**src/rtl/x3_dec_accum.sv**
```systemverilog
// Digit-serial decimal-to-binary accumulator. Takes one decoded digit per
// handshake, MSD first, and presents the binary value of the frame together
// with error flags and a digit count on a valid/ready output port.
module x3_dec_accum #(
  parameter int unsigned NDIG  = 4,
  parameter int unsigned OUT_W = 14
) (
  input  logic                         clk_i,
  input  logic                         rst_i,
  input  logic                         digit_valid_i,
  input  logic [3:0]                   digit_i,
  input  logic                         digit_invalid_i,
  input  logic                         digit_last_i,
  output logic                         digit_ready_o,
  output logic                         result_valid_o,
  output logic [OUT_W-1:0]             result_o,
  output logic [1:0]                   result_err_o,
  output logic [$clog2(NDIG+1)-1:0]    result_ndig_o,
  input  logic                         result_ready_i
);

  localparam int unsigned CntW = $clog2(NDIG + 1);

  typedef enum logic {
    StAcc,
    StDone
  } state_e;

  state_e            state_q;
  logic [OUT_W-1:0]  acc_q, acc_d;
  logic [CntW-1:0]   cnt_q, cnt_d;
  logic [1:0]        err_q, err_d;

  logic              result_valid_q;
  logic [OUT_W-1:0]  result_q;
  logic [1:0]        result_err_q;
  logic [CntW-1:0]   result_ndig_q;

  logic              accept;
  logic              full;
  logic              bad_digit;
  logic [OUT_W-1:0]  digit_val;

  // Ready depends only on the state register and reset, never on the inputs.
  always_comb begin
    digit_ready_o = (state_q == StAcc) && !rst_i;
  end

  // Next accumulator contents if the presented digit is accepted this cycle.
  always_comb begin
    accept    = digit_valid_i && digit_ready_o;
    full      = (cnt_q == CntW'(NDIG));
    // Codes 10-15 cannot be a decimal digit, so they are handled like a flagged digit.
    bad_digit = digit_invalid_i || (digit_i > 4'd9);
    digit_val = bad_digit ? '0 : OUT_W'(digit_i);
    acc_d     = acc_q;
    cnt_d     = cnt_q;
    err_d     = err_q;
    if (full) begin
      // Extra digits are swallowed; only the overflow flag records them.
      err_d[1] = 1'b1;
    end else begin
      // A bad digit still occupies its decimal position as a zero.
      acc_d    = (acc_q << 3) + (acc_q << 1) + digit_val;
      cnt_d    = cnt_q + CntW'(1);
      err_d[0] = err_q[0] | bad_digit;
    end
  end

  // Frame FSM: accumulate digits in StAcc, hold a registered result in StDone.
  always_ff @(posedge clk_i) begin
    if (rst_i) begin
      state_q        <= StAcc;
      acc_q          <= '0;
      cnt_q          <= '0;
      err_q          <= '0;
      result_valid_q <= 1'b0;
      result_q       <= '0;
      result_err_q   <= '0;
      result_ndig_q  <= '0;
    end else begin
      unique case (state_q)
        StAcc: begin
          if (accept) begin
            acc_q <= acc_d;
            cnt_q <= cnt_d;
            err_q <= err_d;
            if (digit_last_i) begin
              state_q        <= StDone;
              result_valid_q <= 1'b1;
              result_q       <= acc_d;
              result_err_q   <= err_d;
              result_ndig_q  <= cnt_d;
            end
          end
        end
        StDone: begin
          if (result_ready_i) begin
            state_q        <= StAcc;
            acc_q          <= '0;
            cnt_q          <= '0;
            err_q          <= '0;
            result_valid_q <= 1'b0;
          end
        end
        default: state_q <= StAcc;
      endcase
    end
  end

  assign result_valid_o = result_valid_q;
  assign result_o       = result_q;
  assign result_err_o   = result_err_q;
  assign result_ndig_o  = result_ndig_q;

endmodule

```
**config.mk**
```make
export PLATFORM = asap7
export DESIGN_NAME = x3_dec_accum
export DESIGN_NICKNAME = d
export VERILOG_FILES = /design/src/rtl/x3_dec_accum.sv
export SDC_FILE = /design/constraint.sdc
export NUM_CORES = 1
export LEC_CHECK = 0
export BUFFER_PORTS_ARGS = -buffer_cell BUFx4_ASAP7_75t_R
export CAP_MARGIN = 10
export CORE_MARGIN = 1.2
export CORE_UTILIZATION = 45
export CORNER = TC
export CTS_CLUSTER_SIZE = 16
export DETAILED_ROUTE_END_ITERATION = 7
export PLACE_DENSITY = 0.69
export SYNTH_ARGS = -nofsm -noshare
export SYNTH_HDL_FRONTEND = slang
export SYNTH_SLANG_ARGS = --single-unit
```
**constraint.sdc**
```tcl
# times in ps, capacitances in fF
create_clock -name clk_i -period 1160 [get_ports clk_i]
set_input_delay 174 -clock clk_i [delete_from_list [all_inputs] [get_ports clk_i]]
set_output_delay 174 -clock clk_i [all_outputs]
set_load 1 [all_outputs]
```
Word-level counts from Yosys, hierarchy flattened
Index checks and enable logic that the tools add are counted.
{"block": "totals", "reg_bits": 40, "inputBits": 10, "word_cells": 47}
{"block": "classes", "n_addsub": 3, "magnitude_cmp": 1, "n_eq_ne": 4, "muxes": 22, "n_bitwise": 2, "reduce_logical": 7}
{"op": "$mux 14", "count": 3}
{"op": "$pmux 14 s2", "count": 1}
{"op": "$add 14x14->14", "count": 1}
{"op": "$add 14x4->14", "count": 1}
{"op": "$mux 3", "count": 3}
{"op": "$mux 1", "count": 8}
{"op": "$ne 2x2->1 const B", "count": 3}
{"op": "$pmux 3 s2", "count": 1}
{"op": "$reduce_and 3->1", "count": 2}
{"op": "$gt 4x4->1 const B", "count": 1}
{"op": "$mux 2", "count": 2}
{"op": "$mux 4", "count": 1}
{"op": "$pmux 1 s2", "count": 2}
{"op": "$pmux 2 s2", "count": 1}
{"op": "$add 3x1->3 const B", "count": 1}
{"op": "$eq 3x3->1 const B", "count": 1}
{"op": "$logic_and 1x1->1", "count": 2}
{"op": "$reduce_and 2->1", "count": 1}
{"op": "$logic_not 1->1", "count": 1}
{"op": "$logic_or 1x1->1", "count": 1}
{"op": "$not 1->1", "count": 1}
{"op": "$or 1x1->1", "count": 1}

Depth between registers and ports, before layout
Gate-level depths: netlist (run 1).
{"block": "depth", "ltp_word": 7, "depth_mapped": 15}

Worst setup path after synthesis (run 1)
No wires, ideal clock.
{"block": "synth_timing", "path_type": "input-to-reg", "startpoint": "input port digit_i[1]", "endpoint": "register acc_q[13]", "setup_time_ps": 21.2, "arrival_ps": 622.5, "path_slack_ps": 516.3, "cell_stages": 15, "path_buffers": 0, "path_cell_list": "OA21x2 -> NOR2x1 -> AND2x2 -> FAx1 -> INVx1 -> FAx1 -> INVx1 -> FAx1 -> NOR2x1 -> AO22x1 -> AO221x1 -> OA221x2 -> AO32x1 -> OR4x1 -> OAI22x1"}
{"block": "synth_between", "elab_chain_cells": 7}
{"element": "start, declared", "line": "11", "text": "input logic [3:0] digit_i,"}
{"element": "$gt 4x4->1", "line": "54", "text": "bad_digit = digit_invalid_i || (digit_i > 4'd9);"}
{"element": "$logic_or 1x1->1", "line": "54"}
{"element": "$mux 4 (*)", "line": "55", "text": "digit_val = bad_digit ? '0 : OUT_W'(digit_i);"}
{"element": "$add 14x4->14 (*)", "line": "64", "text": "acc_d = (acc_q << 3) + (acc_q << 1) + digit_val;"}
{"element": "$mux 14 (*)", "line": "59", "text": "if (full) begin"}
{"element": "$mux 14 (*)", "line": "84", "text": "if (accept) begin"}
{"element": "$pmux 14 s2 (*)", "line": "82", "text": "unique case (state_q)"}
{"element": "end signal, assigned", "line": "74", "text": "acc_q <= '0;"}
{"element": "end signal, assigned", "line": "85", "text": "acc_q <= acc_d;"}
{"element": "end signal, assigned", "line": "100", "text": "acc_q <= '0;"}
{"element": "end, declared", "line": "30", "text": "logic [OUT_W-1:0] acc_q, acc_d;"}
Mark *: on every way between the ends. The rest lies on a longest branch, timed or not. The select of a mux whose other input is x is not followed.
A chain may end at the register's enable or synchronous reset.

Final worst setup path (run 1)
{"block": "layout_timing", "startpoint": "input port digit_i[2]", "endpoint": "register acc_q[13]"}
The elaborated chain is that of the path after synthesis.

==> results.md, run 1 <==
- Status: finished clean
- CTS sink cnt: 40
- Critical path class: in -> reg
- Post-CTS Resized: 0
- M2 Resource Use GR: 0.153
- RSZ-0062 raised after global routing: no
- Pre-CTS setup slack: roughly 460 ps
- Critical Path End Type: flop
- Final hold slack: approximately 52 ps
- Avg Vias per Cell: around 6.9
- Placer congestion estimate: around 0.54
- Slew Limit Fails: 0
- Final worst path period need: 646 ps
- First-pass GRT wire length: ~1300 um
- Setup_tns: 0 ps
- ANT nets after route: 0
- Synth warn: 1
- Fin crit share: 0.557
- CP Launch Type: primary input
- DIE HEIGHT: around 12 um
- Layout net count: 373
- Sw frac: 0.286
- Most common cell after layout, fill and taps aside: INVx1
- Most used DFF post-synth: DFFHQNx1
- 1st-pass router iterations: 3
- Total wire length: approximately 790 um
- Setup ws final: 514 ps
- Total CTS buffers: 5
- Register share of total power: 0.543
- Max_slew headroom: 0.413
- CTS clock-pin slew for the worst setup and hold paths: ~39 ps
- Row Count: 35
- WL/cell: between 1.5 and 2 um
- Most frequent cells in the layout: 43 x INVx1, 40 x DFFHQNx1, 30 x BUFx4
- P_sw: roughly 24 uW
- Starting Density: 0.465
- M4 usage: 0.0194
- Largest net degree at the start of global routing: 24
- DR WL M3: 412 um
- Area after DPL: 45.4 um^2
- Number of global-route vias before repair: approximately 2,700
- Max VDD drop: about 0.00075 V
- Pwr/cell area: about 1800 nW/um^2
- IO Count: 31
- M4 WL: between 40 and 50 um
- Avg Cell Area, Syn: roughly 0.12 um^2
- Post-synthesis cell count: between 300 and 400
- Setup slack, reg-to-reg: 616 ps
- Combinational power share: 0.194
- Syn nets: between 300 and 400
- Sequential share of the synthesized area: 0.276
- FFs w/ async S/R, synth: 0
- Drc violations: 0
- CTS H-tree depth: 2
- GRT Util Overall: 0.0661
- Worst EP required: 1198 ps
- Core area: between 90 and 100 um^2
- Worst Path Max Fanout: 7
- Share of cells above drive strength 1: 0.367
- Port Buffers: 30
- Die W: around 12 um
- Pleak: around 45 nW
- Fillers: slightly below 500
- Setup violations, final: 0
- Post-Syn Area: between 40 and 50 um^2
- Internal cell power: around 59 uW
- Hold_buf cts: 0
- Max_cap viols: 0
- Post-route cell area: 46.1 um^2
- DR iter-0 viols: 74
- Die Area: 146 um^2
- GR peak layer: M2
- Worst Skew: slightly below 5 ps
- Critical path arrival: 684 ps
- GRT overflow: 0
- Fin. Hold Viols: 0
- Longest Clk Path Bufs: 2
- Clock Power Share: 0.264
- Hold WC Path Type: reg -> reg
- CTS tree: done
- Setup Buffers After CTS: 0
- Synthesized flop and latch total: 40
- Area growth from synthesis to layout: 9.26%
- Clock latency at the later pin of the worst-skew pair: about 54 ps
- Hpwl dp: around 590 um
- Max Freq: roughly 1500 MHz
- Vias: between 2,000 and 3,000
- Number of distinct library cells after synthesis: 36
- Worst-margin pin slew: roughly 190 ps
- M2 wire length: 314 um
- Root buffer cell: BUFx2
- GR Layer Usage M3: 0.136
- Ant. Diodes: 0
- Util after Layout: 0.508
==> worst max-delay path, stage by stage <==
cell	delay, ps
BUFx4	26
OA21x2	26
NOR2x1	25
AND2x2	31
FAx1	54
INVx1	20
FAx1	45
INVx1	23
FAx1	46
NOR2x1	23
AO22x1	33
AO221x1	33
OA221x2	34
AO32x1	31
OR4x1	42
OAI22x1	16
==> final cells by class <==
type | count | area [um^2] | share of cell area
repair buffers | 30 | 3.06 | 0.0664
inverters | 45 | 2.00 | 0.0433
well taps | 70 | 2.04 | 0.0443
flip-flops and latches | 40 | 11.7 | 0.253
multi-input cells | 237 | 26.7 | 0.579
clock buffers | 7 | 0.598 | 0.0130
clock inverters | 1 | 0.0729 | 0.00158
==> logic make-up (layout without fill, tap and decap cells) <==
family,Yosys count,count (layout),share of synthesized area
and+or+nand+nor,109,109,0.235
xor gates and xnor gates,26,26,0.0991
buffers and inverters,68,83,0.0915
adders and majority gates,8,8,0.0318
AOI/OAI and AO/OA,94,94,0.266
DFF,40,40,0.276
==> power by group through the flow <==
stage	clock (mW)	combinational, mW	sequential (mW)
after CTS	0.0218	0.0160	0.0448
after global routing	0.0232	0.0168	0.0450
after global placement	0	0.0159	0.0467
after detailed placement	0	0.0160	0.0467
after floorplan	0	0.0134	0.0456
final	0.0218	0.0160	0.0448
==> cells in the mapped netlist, types with 2 or more instances <==
cell type	n	share of area
OA21x2	16	0.039
NOR2x1	19	0.039
AO32x1	2	0.0055
OR4x1	4	0.0097
BUFx3	3	0.0062
AOI211x1	6	0.025
OAI21x1	7	0.019
OA211x2	13	0.036
AOI221x1	2	0.0097
OR3x1	17	0.035
MAJx2	4	0.012
AO21x1	22	0.046
XNOR2x2	21	0.080
AOI21x1	9	0.025
DFFHQNx1	40	0.28
NOR3x1	2	0.0076
INVx2	2	0.0028
BUFx6f	2	0.0069
AND2x2	22	0.046
AND3x1	11	0.023
INVx1	43	0.045
OR2x2	10	0.021
BUFx2	18	0.031
FAx1	4	0.019
NAND2x1	17	0.035
XOR2x2	4	0.015
AND4x1	5	0.012
AO22x1	3	0.0093
OAI22x1	10	0.035
==> sequential cells by signal, indices dropped and copies added (netlist names) <==
name	cells
result_o	14
state_q	1
result_ndig_o	3
result_err_o	2
acc_q	14
cnt_q	3
result_valid_o	1
err_q	2
==> layer usage <==
layer | vias to the layer above | share of wire
M7 | - | 0
M6 | 0 | 0
M5 | 0 | 0.017
M4 | 19 | 0.060
M3 | 124 | 0.52
M2 | 1659 | 0.40
M1 | 1182 | -
==> path summary, 6_finish.rpt <==
check,cells past startpoint,endpoint,startpoint
min reg2reg,1,result_valid_o,result_valid_o
max reg2reg,13,acc_q[13],acc_q[2]
max,16,acc_q[13],digit_i[2]
min,1,result_valid_o,result_valid_o
==> per-stage QoR <==
stage	instances	total power, mW
2_1_floorplan	345	0.0591
3_3_place_gp	422	0.0625
3_5_place_dp	422	0.0627
4_1_cts	430	0.0826
5_1_grt	430	0.0850
6_report	430	0.0825
Power figures use the tool's default switching activity.
==> run 2: changes to the inputs <==
--- a/config.mk
+++ b/config.mk
@@ -12,7 +12,7 @@
 export CORNER = TC
 export CTS_CLUSTER_SIZE = 16
 export DETAILED_ROUTE_END_ITERATION = 7
-export PLACE_DENSITY = 0.69
+export PLACE_DENSITY = 0.72
 export SYNTH_ARGS = -nofsm -noshare
 export SYNTH_HDL_FRONTEND = slang
 export SYNTH_SLANG_ARGS = --single-unit
==> constraint.sdc (replaced) <==
# times in ps, capacitances in fF
create_clock -name clk_i -period 580 [get_ports clk_i]
set_input_delay 87 -clock clk_i [delete_from_list [all_inputs] [get_ports clk_i]]
set_output_delay 87 -clock clk_i [all_outputs]
set_load 1 [all_outputs]
==> run 2 against run 1 <==
Against the previous run:
- global-route usage is 0.14 points lower
- clock power is 89% higher
- cell count is 1.2% higher
- design area is 0.85% higher
- worst setup slack worse by 440 ps
- die area stayed put
- non-clock buffer count is 5 higher
- clock-buffer cell count is 1 higher
- wire length is 2.7% lower
- critical endpoint unchanged
- largest cell class unchanged
- largest power group unchanged
- highest routed layer unchanged
==> results.md, run 2 (synthesis results as in run 1) <==
- Clock latency at the later pin of the worst-skew pair: 54 ps (about the same)
- GRT Util Overall: 0.0648 (-0.00136)
- Placer congestion estimate: 0.560 (+3.3%)
- Row Count: 35 (unchanged)
- Total CTS buffers: 5 (unchanged)
- First-pass GRT wire length: 1290 um (-0.93%)
- Core area: 90.8 um^2 (unchanged)
- Area growth from synthesis to layout: 10.2%
- Hold path startpoint: result_valid_o
- Pwr/cell area: 3500 nW/um^2 (+96%)
- Power, Total: 163 uW (+97%)
- Worst reg2reg startpoint: acc_q[2]
- Final worst path period need: slightly above 500 ps
- Total wire length: 766 um (-2.7%)
- DIE HEIGHT: 12.1 um (unchanged)
- Die W: 12.1 um (unchanged)
- ANT nets after route: 0 (unchanged)
- Share of cells above drive strength 1: 0.375 (+0.00868)
- Critical path arrival: 544 ps (-139 ps)
- RSZ-0062 raised after global routing: no
- Max VDD drop: 0.00151 V (+100%)
- Longest Clk Path Bufs: 2 (unchanged)
- CTS H-tree depth: 2 (unchanged)
- Placed insts: 427 (+1.2%)
- Fillers: 502 (+2.4%)
- Setup violations, final: 0 (unchanged)
- Layout net count: 378 (+1.3%)
- Drc violations: 0 (unchanged)
- Die Area: 146 um^2 (unchanged)
- Worst EP required: 619 ps (-579 ps)
- Worst Hold Path Cells: 1 (unchanged)
- Setup slack, reg-to-reg: 74 ps (-541 ps)
- Max Freq: 1980 MHz
- CTS clock-pin slew for the worst setup and hold paths: 35 ps (-4 ps)
- Most frequent cells in the layout: 43 x INVx1, 40 x DFFHQNx1, 30 x BUFx4
- Pleak: 45.6 nW (+1.9%)
- Hpwl dp: 574 um (-2.8%)
- IO Count: 31 (unchanged)
- Max_slew headroom: 0.415 (+0.00166)
- Ant. Diodes: 0 (unchanged)
- CTS sink cnt: 40 (unchanged)
- Largest net degree at the start of global routing: 24 (unchanged)
- Hold Crit Endpoint: result_valid_o
- Final hold slack: 51.4 ps (-0.471 ps)
- Worst Skew: 5.44 ps (+0.628 ps)
- Hold_buf cts: 0 (unchanged)
- Fin crit share: 0.872
- Worst Path Max Fanout: 5 (-2)
- Max_cap viols: 0 (unchanged)
- FF+latch area: 11.7 um^2 (unchanged)
- Worst-margin pin slew: 187 ps (-0.530 ps)
- Reg2Reg Depth: 13 (unchanged)
- Status: finished clean
- Util after Layout: 0.512 (+0.00433)
- Setup_tns: 0 ps (unchanged)
- Slew Limit Fails: 0 (unchanged)
- Critical Path End Type: flop
- CP Launch Type: flop
- CTS tree: done
- Most common cell after layout, fill and taps aside: INVx1
- Starting Density: 0.465 (unchanged)
- Vias: 3,035 (+1.7%)
- Post-CTS Resized: 0 (unchanged)
- Port Buffers: 30 (unchanged)
- WL/cell: 1.76 um (-3.8%)
- 1st-pass router iterations: 4 (+1)
- Root buffer cell: BUFx2
- Fin. Hold Viols: 0 (unchanged)
- Non-Filler Instances: 435 (+1.2%)
- Multi-input gate area: 26.7 um^2 (unchanged)
- DR iter-0 viols: 71 (-4.1%)
- Critical path class: reg -> reg
- Hold WC Path Type: reg -> reg
- Setup Buffers After CTS: 0 (unchanged)
- Avg Vias per Cell: 6.98 (+0.54%)
- Number of global-route vias before repair: 2,849 (+4.6%)
- GRT overflow: 0 (unchanged)
- FF-to-FF End: acc_q[13]
run 2: cell types whose count changed in the layout (fill, tap and decap cells not counted):
cell and delta:
BUFx4f -1, BUFx3 +5, INVx3 -1, BUFx2 +2
run 2: how the worst max path moves through the flow:
stage | startpoint | cells past startpoint | end | slack [ps]
after floorplan | digit_i[1] | 15 | acc_q[13] | 23
after detailed placement | digit_i[2] | 16 | acc_q[13] | 18
after CTS | acc_q[2] | 13 | acc_q[13] | 71
after global placement | digit_i[2] | 16 | result_o[13] | 28
after global routing | acc_q[2] | 13 | acc_q[13] | 48
final | acc_q[2] | 13 | acc_q[13] | 74
run 2: through the flow:
step | setup slack, ps | instance area [um^2]
floorplan | 23.3 | 42.2
global placement | 28.3 | 45.9
detailed placement | 18.5 | 45.9
CTS | 71.1 | 46.5
global route | 48.5 | 46.5
finish | 74.4 | 46.5
run 2: layout make-up:
type                    count  area share
well taps                  70      0.0439
inverters                  45      0.0429
multi-input cells         237       0.574
repair buffers             35      0.0752
clock buffers               8      0.0135
flip-flops and latches     40       0.251
run 2: where the power goes:
part	leakage [nW]	switching (mW)	total (mW)	internal, mW
logic	36.2	0.0158	0.0324	0.0165
clock network	0.614	0.0259	0.0412	0.0153
registers	8.85	0.00361	0.0893	0.0857
run 2: layer usage:
metal,vias up,wire (um),track usage
M4,19,59,0.0196
M5,0,15,0.0133
M1,1190,-,-
M7,-,0,0
M3,130,397,0.135
M6,0,0,0
M2,1696,294,0.146
run 2: critical path: stages, from the launching register on:
cell and delay (ps):
DFFHQNx1 75, INVx1 35, FAx1 65, INVx1 20, FAx1 32, INVx1 19, FAx1 32, NOR2x1 19
AO22x1 33, AO221x1 33, OA221x2 34, AO32x1 32, OR4x1 44, OAI22x1 17
==> run 3: changes to the inputs <==
--- a/config.mk
+++ b/config.mk
@@ -7,7 +7,6 @@
 export LEC_CHECK = 0
 export BUFFER_PORTS_ARGS = -buffer_cell BUFx4_ASAP7_75t_R
 export CAP_MARGIN = 10
-export CORE_MARGIN = 1.2
 export CORE_UTILIZATION = 45
 export CORNER = TC
 export CTS_CLUSTER_SIZE = 16
==> run 3 against run 2 <==
Against the previous run:
- flip-flop and latch count is the same
- clock power shrank 1%
- largest power group unchanged
- register-to-register slack lost 5 ps
- via count shrank 2.5%
==> results.md, run 3 (synthesis results as in run 1) <==
- Cell Chain, Critical Path: INVx1 -> FAx1 -> INVx1 -> FAx1 -> INVx1 -> FAx1 -> NOR2x1 -> AO22x1 -> AO221x1 -> OA221x2 -> AO32x1 -> OR4x1 -> OAI22x1
- Post-CTS Resized: 0 (unchanged)
- Fillers: 474 (-5.6%)
- Most frequent cells in the layout: 43 x INVx1, 40 x DFFHQNx1, 30 x BUFx4
- Worst reg2reg startpoint: acc_q[2]
- Multi-input gate area: 26.7 um^2 (unchanged)
- ANT nets after route: 0 (unchanged)
- DR WL M3: 391 um (-1.5%)
- Setup Buffers After CTS: 0 (unchanged)
- Pleak: 45.6 nW (unchanged)
- M4 WL: 49 um (-17%)
- Hold path startpoint: result_valid_o
- CTS tree: done
- Post-route cell area: 46.5 um^2 (about the same)
- FF+latch area: 11.7 um^2 (unchanged)
- Core area: 90.8 um^2 (unchanged)
- Starting Density: 0.465 (unchanged)
- Largest net degree at the start of global routing: 24 (unchanged)
- Drc violations: 0 (unchanged)
- Fin. Hold Viols: 0 (unchanged)
- Status: finished clean
- CTS sink cnt: 40 (unchanged)
- Cell family contributing the most delay on the critical path: compound AO/OA/AOI/OAI gates
- CP Launch Type: flop
- Hold WC Path Type: reg -> reg
- Layout net count: 378 (unchanged)
- Max_cap viols: 0 (unchanged)
- First-pass GRT wire length: 1290 um (+0.23%)
- CTS clock-pin slew for the worst setup and hold paths: 36 ps (about the same)
- Ant. Diodes: 0 (unchanged)
- Port Buffers: 30 (unchanged)
- Critical path class: reg -> reg
- Total wire length: 764 um (-0.26%)
- Avg Vias per Cell: 6.82 (-2.3%)
- Placer congestion estimate: 0.558 (-0.27%)
- Share of cells above drive strength 1: 0.374 (-0.00172)
- Placed insts: 427 (unchanged)
- GRT overflow: 0 (unchanged)
- Power, Total: 162 uW (-0.38%)
- CTS H-tree depth: 2 (unchanged)
- GRT Util Overall: 0.0709 (+0.00608)
- Worst EP required: 618 ps (about the same)
- CP Buf/Inv Count: 3 (unchanged)
- Slew Limit Fails: 0 (unchanged)
- Setup_tns: 0 ps (unchanged)
- IO Count: 31 (unchanged)
- DIE HEIGHT: 11.7 um (-3.3%)
- Total CTS buffers: 5 (unchanged)
- M2 wire length: 304 um (+3.4%)
- Most common cell after layout, fill and taps aside: INVx1
- Crit. Startpoint: acc_q[2]
- Setup violations, final: 0 (unchanged)
- Die Area: 137 um^2 (-6.5%)
- Non-Filler Instances: 434 (-0.23%)
- Row Count: 35 (unchanged)
- WL/cell: 1.76 um (about the same)
- Fin crit share: 0.880 (+0.00802)
- RSZ-0062 raised after global routing: no
- Pwr/cell area: 3490 nW/um^2 (-0.32%)
- Hold_buf cts: 0 (unchanged)
- Longest Clk Path Bufs: 2 (unchanged)
- CP max stage delay: 76 ps (about the same)
- Worst-margin pin slew: 184 ps (-3.12 ps)
- Worst Skew: 5.00 ps (-0.444 ps)
- Final hold slack: 51.4 ps (-0.0558 ps)
- Hpwl dp: 574 um (about the same)
- DR iter-0 viols: 56 (-21%)
- Final worst path period need: 510 ps (+4.65 ps)
- Area after DPL: 45.9 um^2 (unchanged)
- Number of global-route vias before repair: 2,879 (+1.1%)
- Max Freq: 1960 MHz (-0.91%)
- Die W: 11.7 um (-3.3%)
- Clock latency at the later pin of the worst-skew pair: 53 ps (about the same)
- Setup ws final: 69.7 ps (-4.65 ps)
- Critical Path End Type: flop
- 1st-pass router iterations: 4 (unchanged)
- Area growth from synthesis to layout: 10.1% (about the same)
- Util after Layout: 0.512 (about the same)
- Critical path arrival: 548 ps (+3 ps)
- Top sig layer: M5
- Root buffer cell: BUFx2
- Worst Path Max Fanout: 5 (unchanged)
- Max_slew headroom: 0.424 (+0.00976)
- CP max-delay cell: DFFHQNx1
- Vias: 2,958 (-2.5%)
- Max VDD drop: 0.00149 V (-1.3%)
- Pre-CTS setup slack: 16.5 ps (-2.02 ps)
run 3: changes by cell type in the layout (fill, tap and decap cells not counted), sizes merged:
| cell | before | now |
|---|---|---|
| BUF | 43 | 42 |
run 3: per-layer routing:
metal | vias to the layer above | global-route usage
M6 | 0 | 0
M3 | 132 | 0.150
M1 | 1190 | -
M2 | 1613 | 0.155
M5 | 0 | 0.0156
M4 | 23 | 0.0210
M7 | - | 0
run 3: cell type report:
type                       instances  area share
inverter                          45      0.0430
tap                               70      0.0439
clock buffer                       7      0.0129
timing repair buffer              35      0.0753
multi-input combinational        237       0.574
sequential                        40       0.251
run 3: final timing paths:
check | endpoint | cells past startpoint | slack, ps
setup / recovery | acc_q[13] | 13 | 70
hold / removal | result_valid_o | 1 | 51
setup reg to reg | acc_q[13] | 13 | 70
hold reg to reg | result_valid_o | 1 | 51
run 3: report_power, final:
group	switching (mW)	total, mW	internal (mW)
Combinational	0.0158	0.0324	0.0165
Clock	0.0256	0.0407	0.0151
Sequential	0.00359	0.0893	0.0857
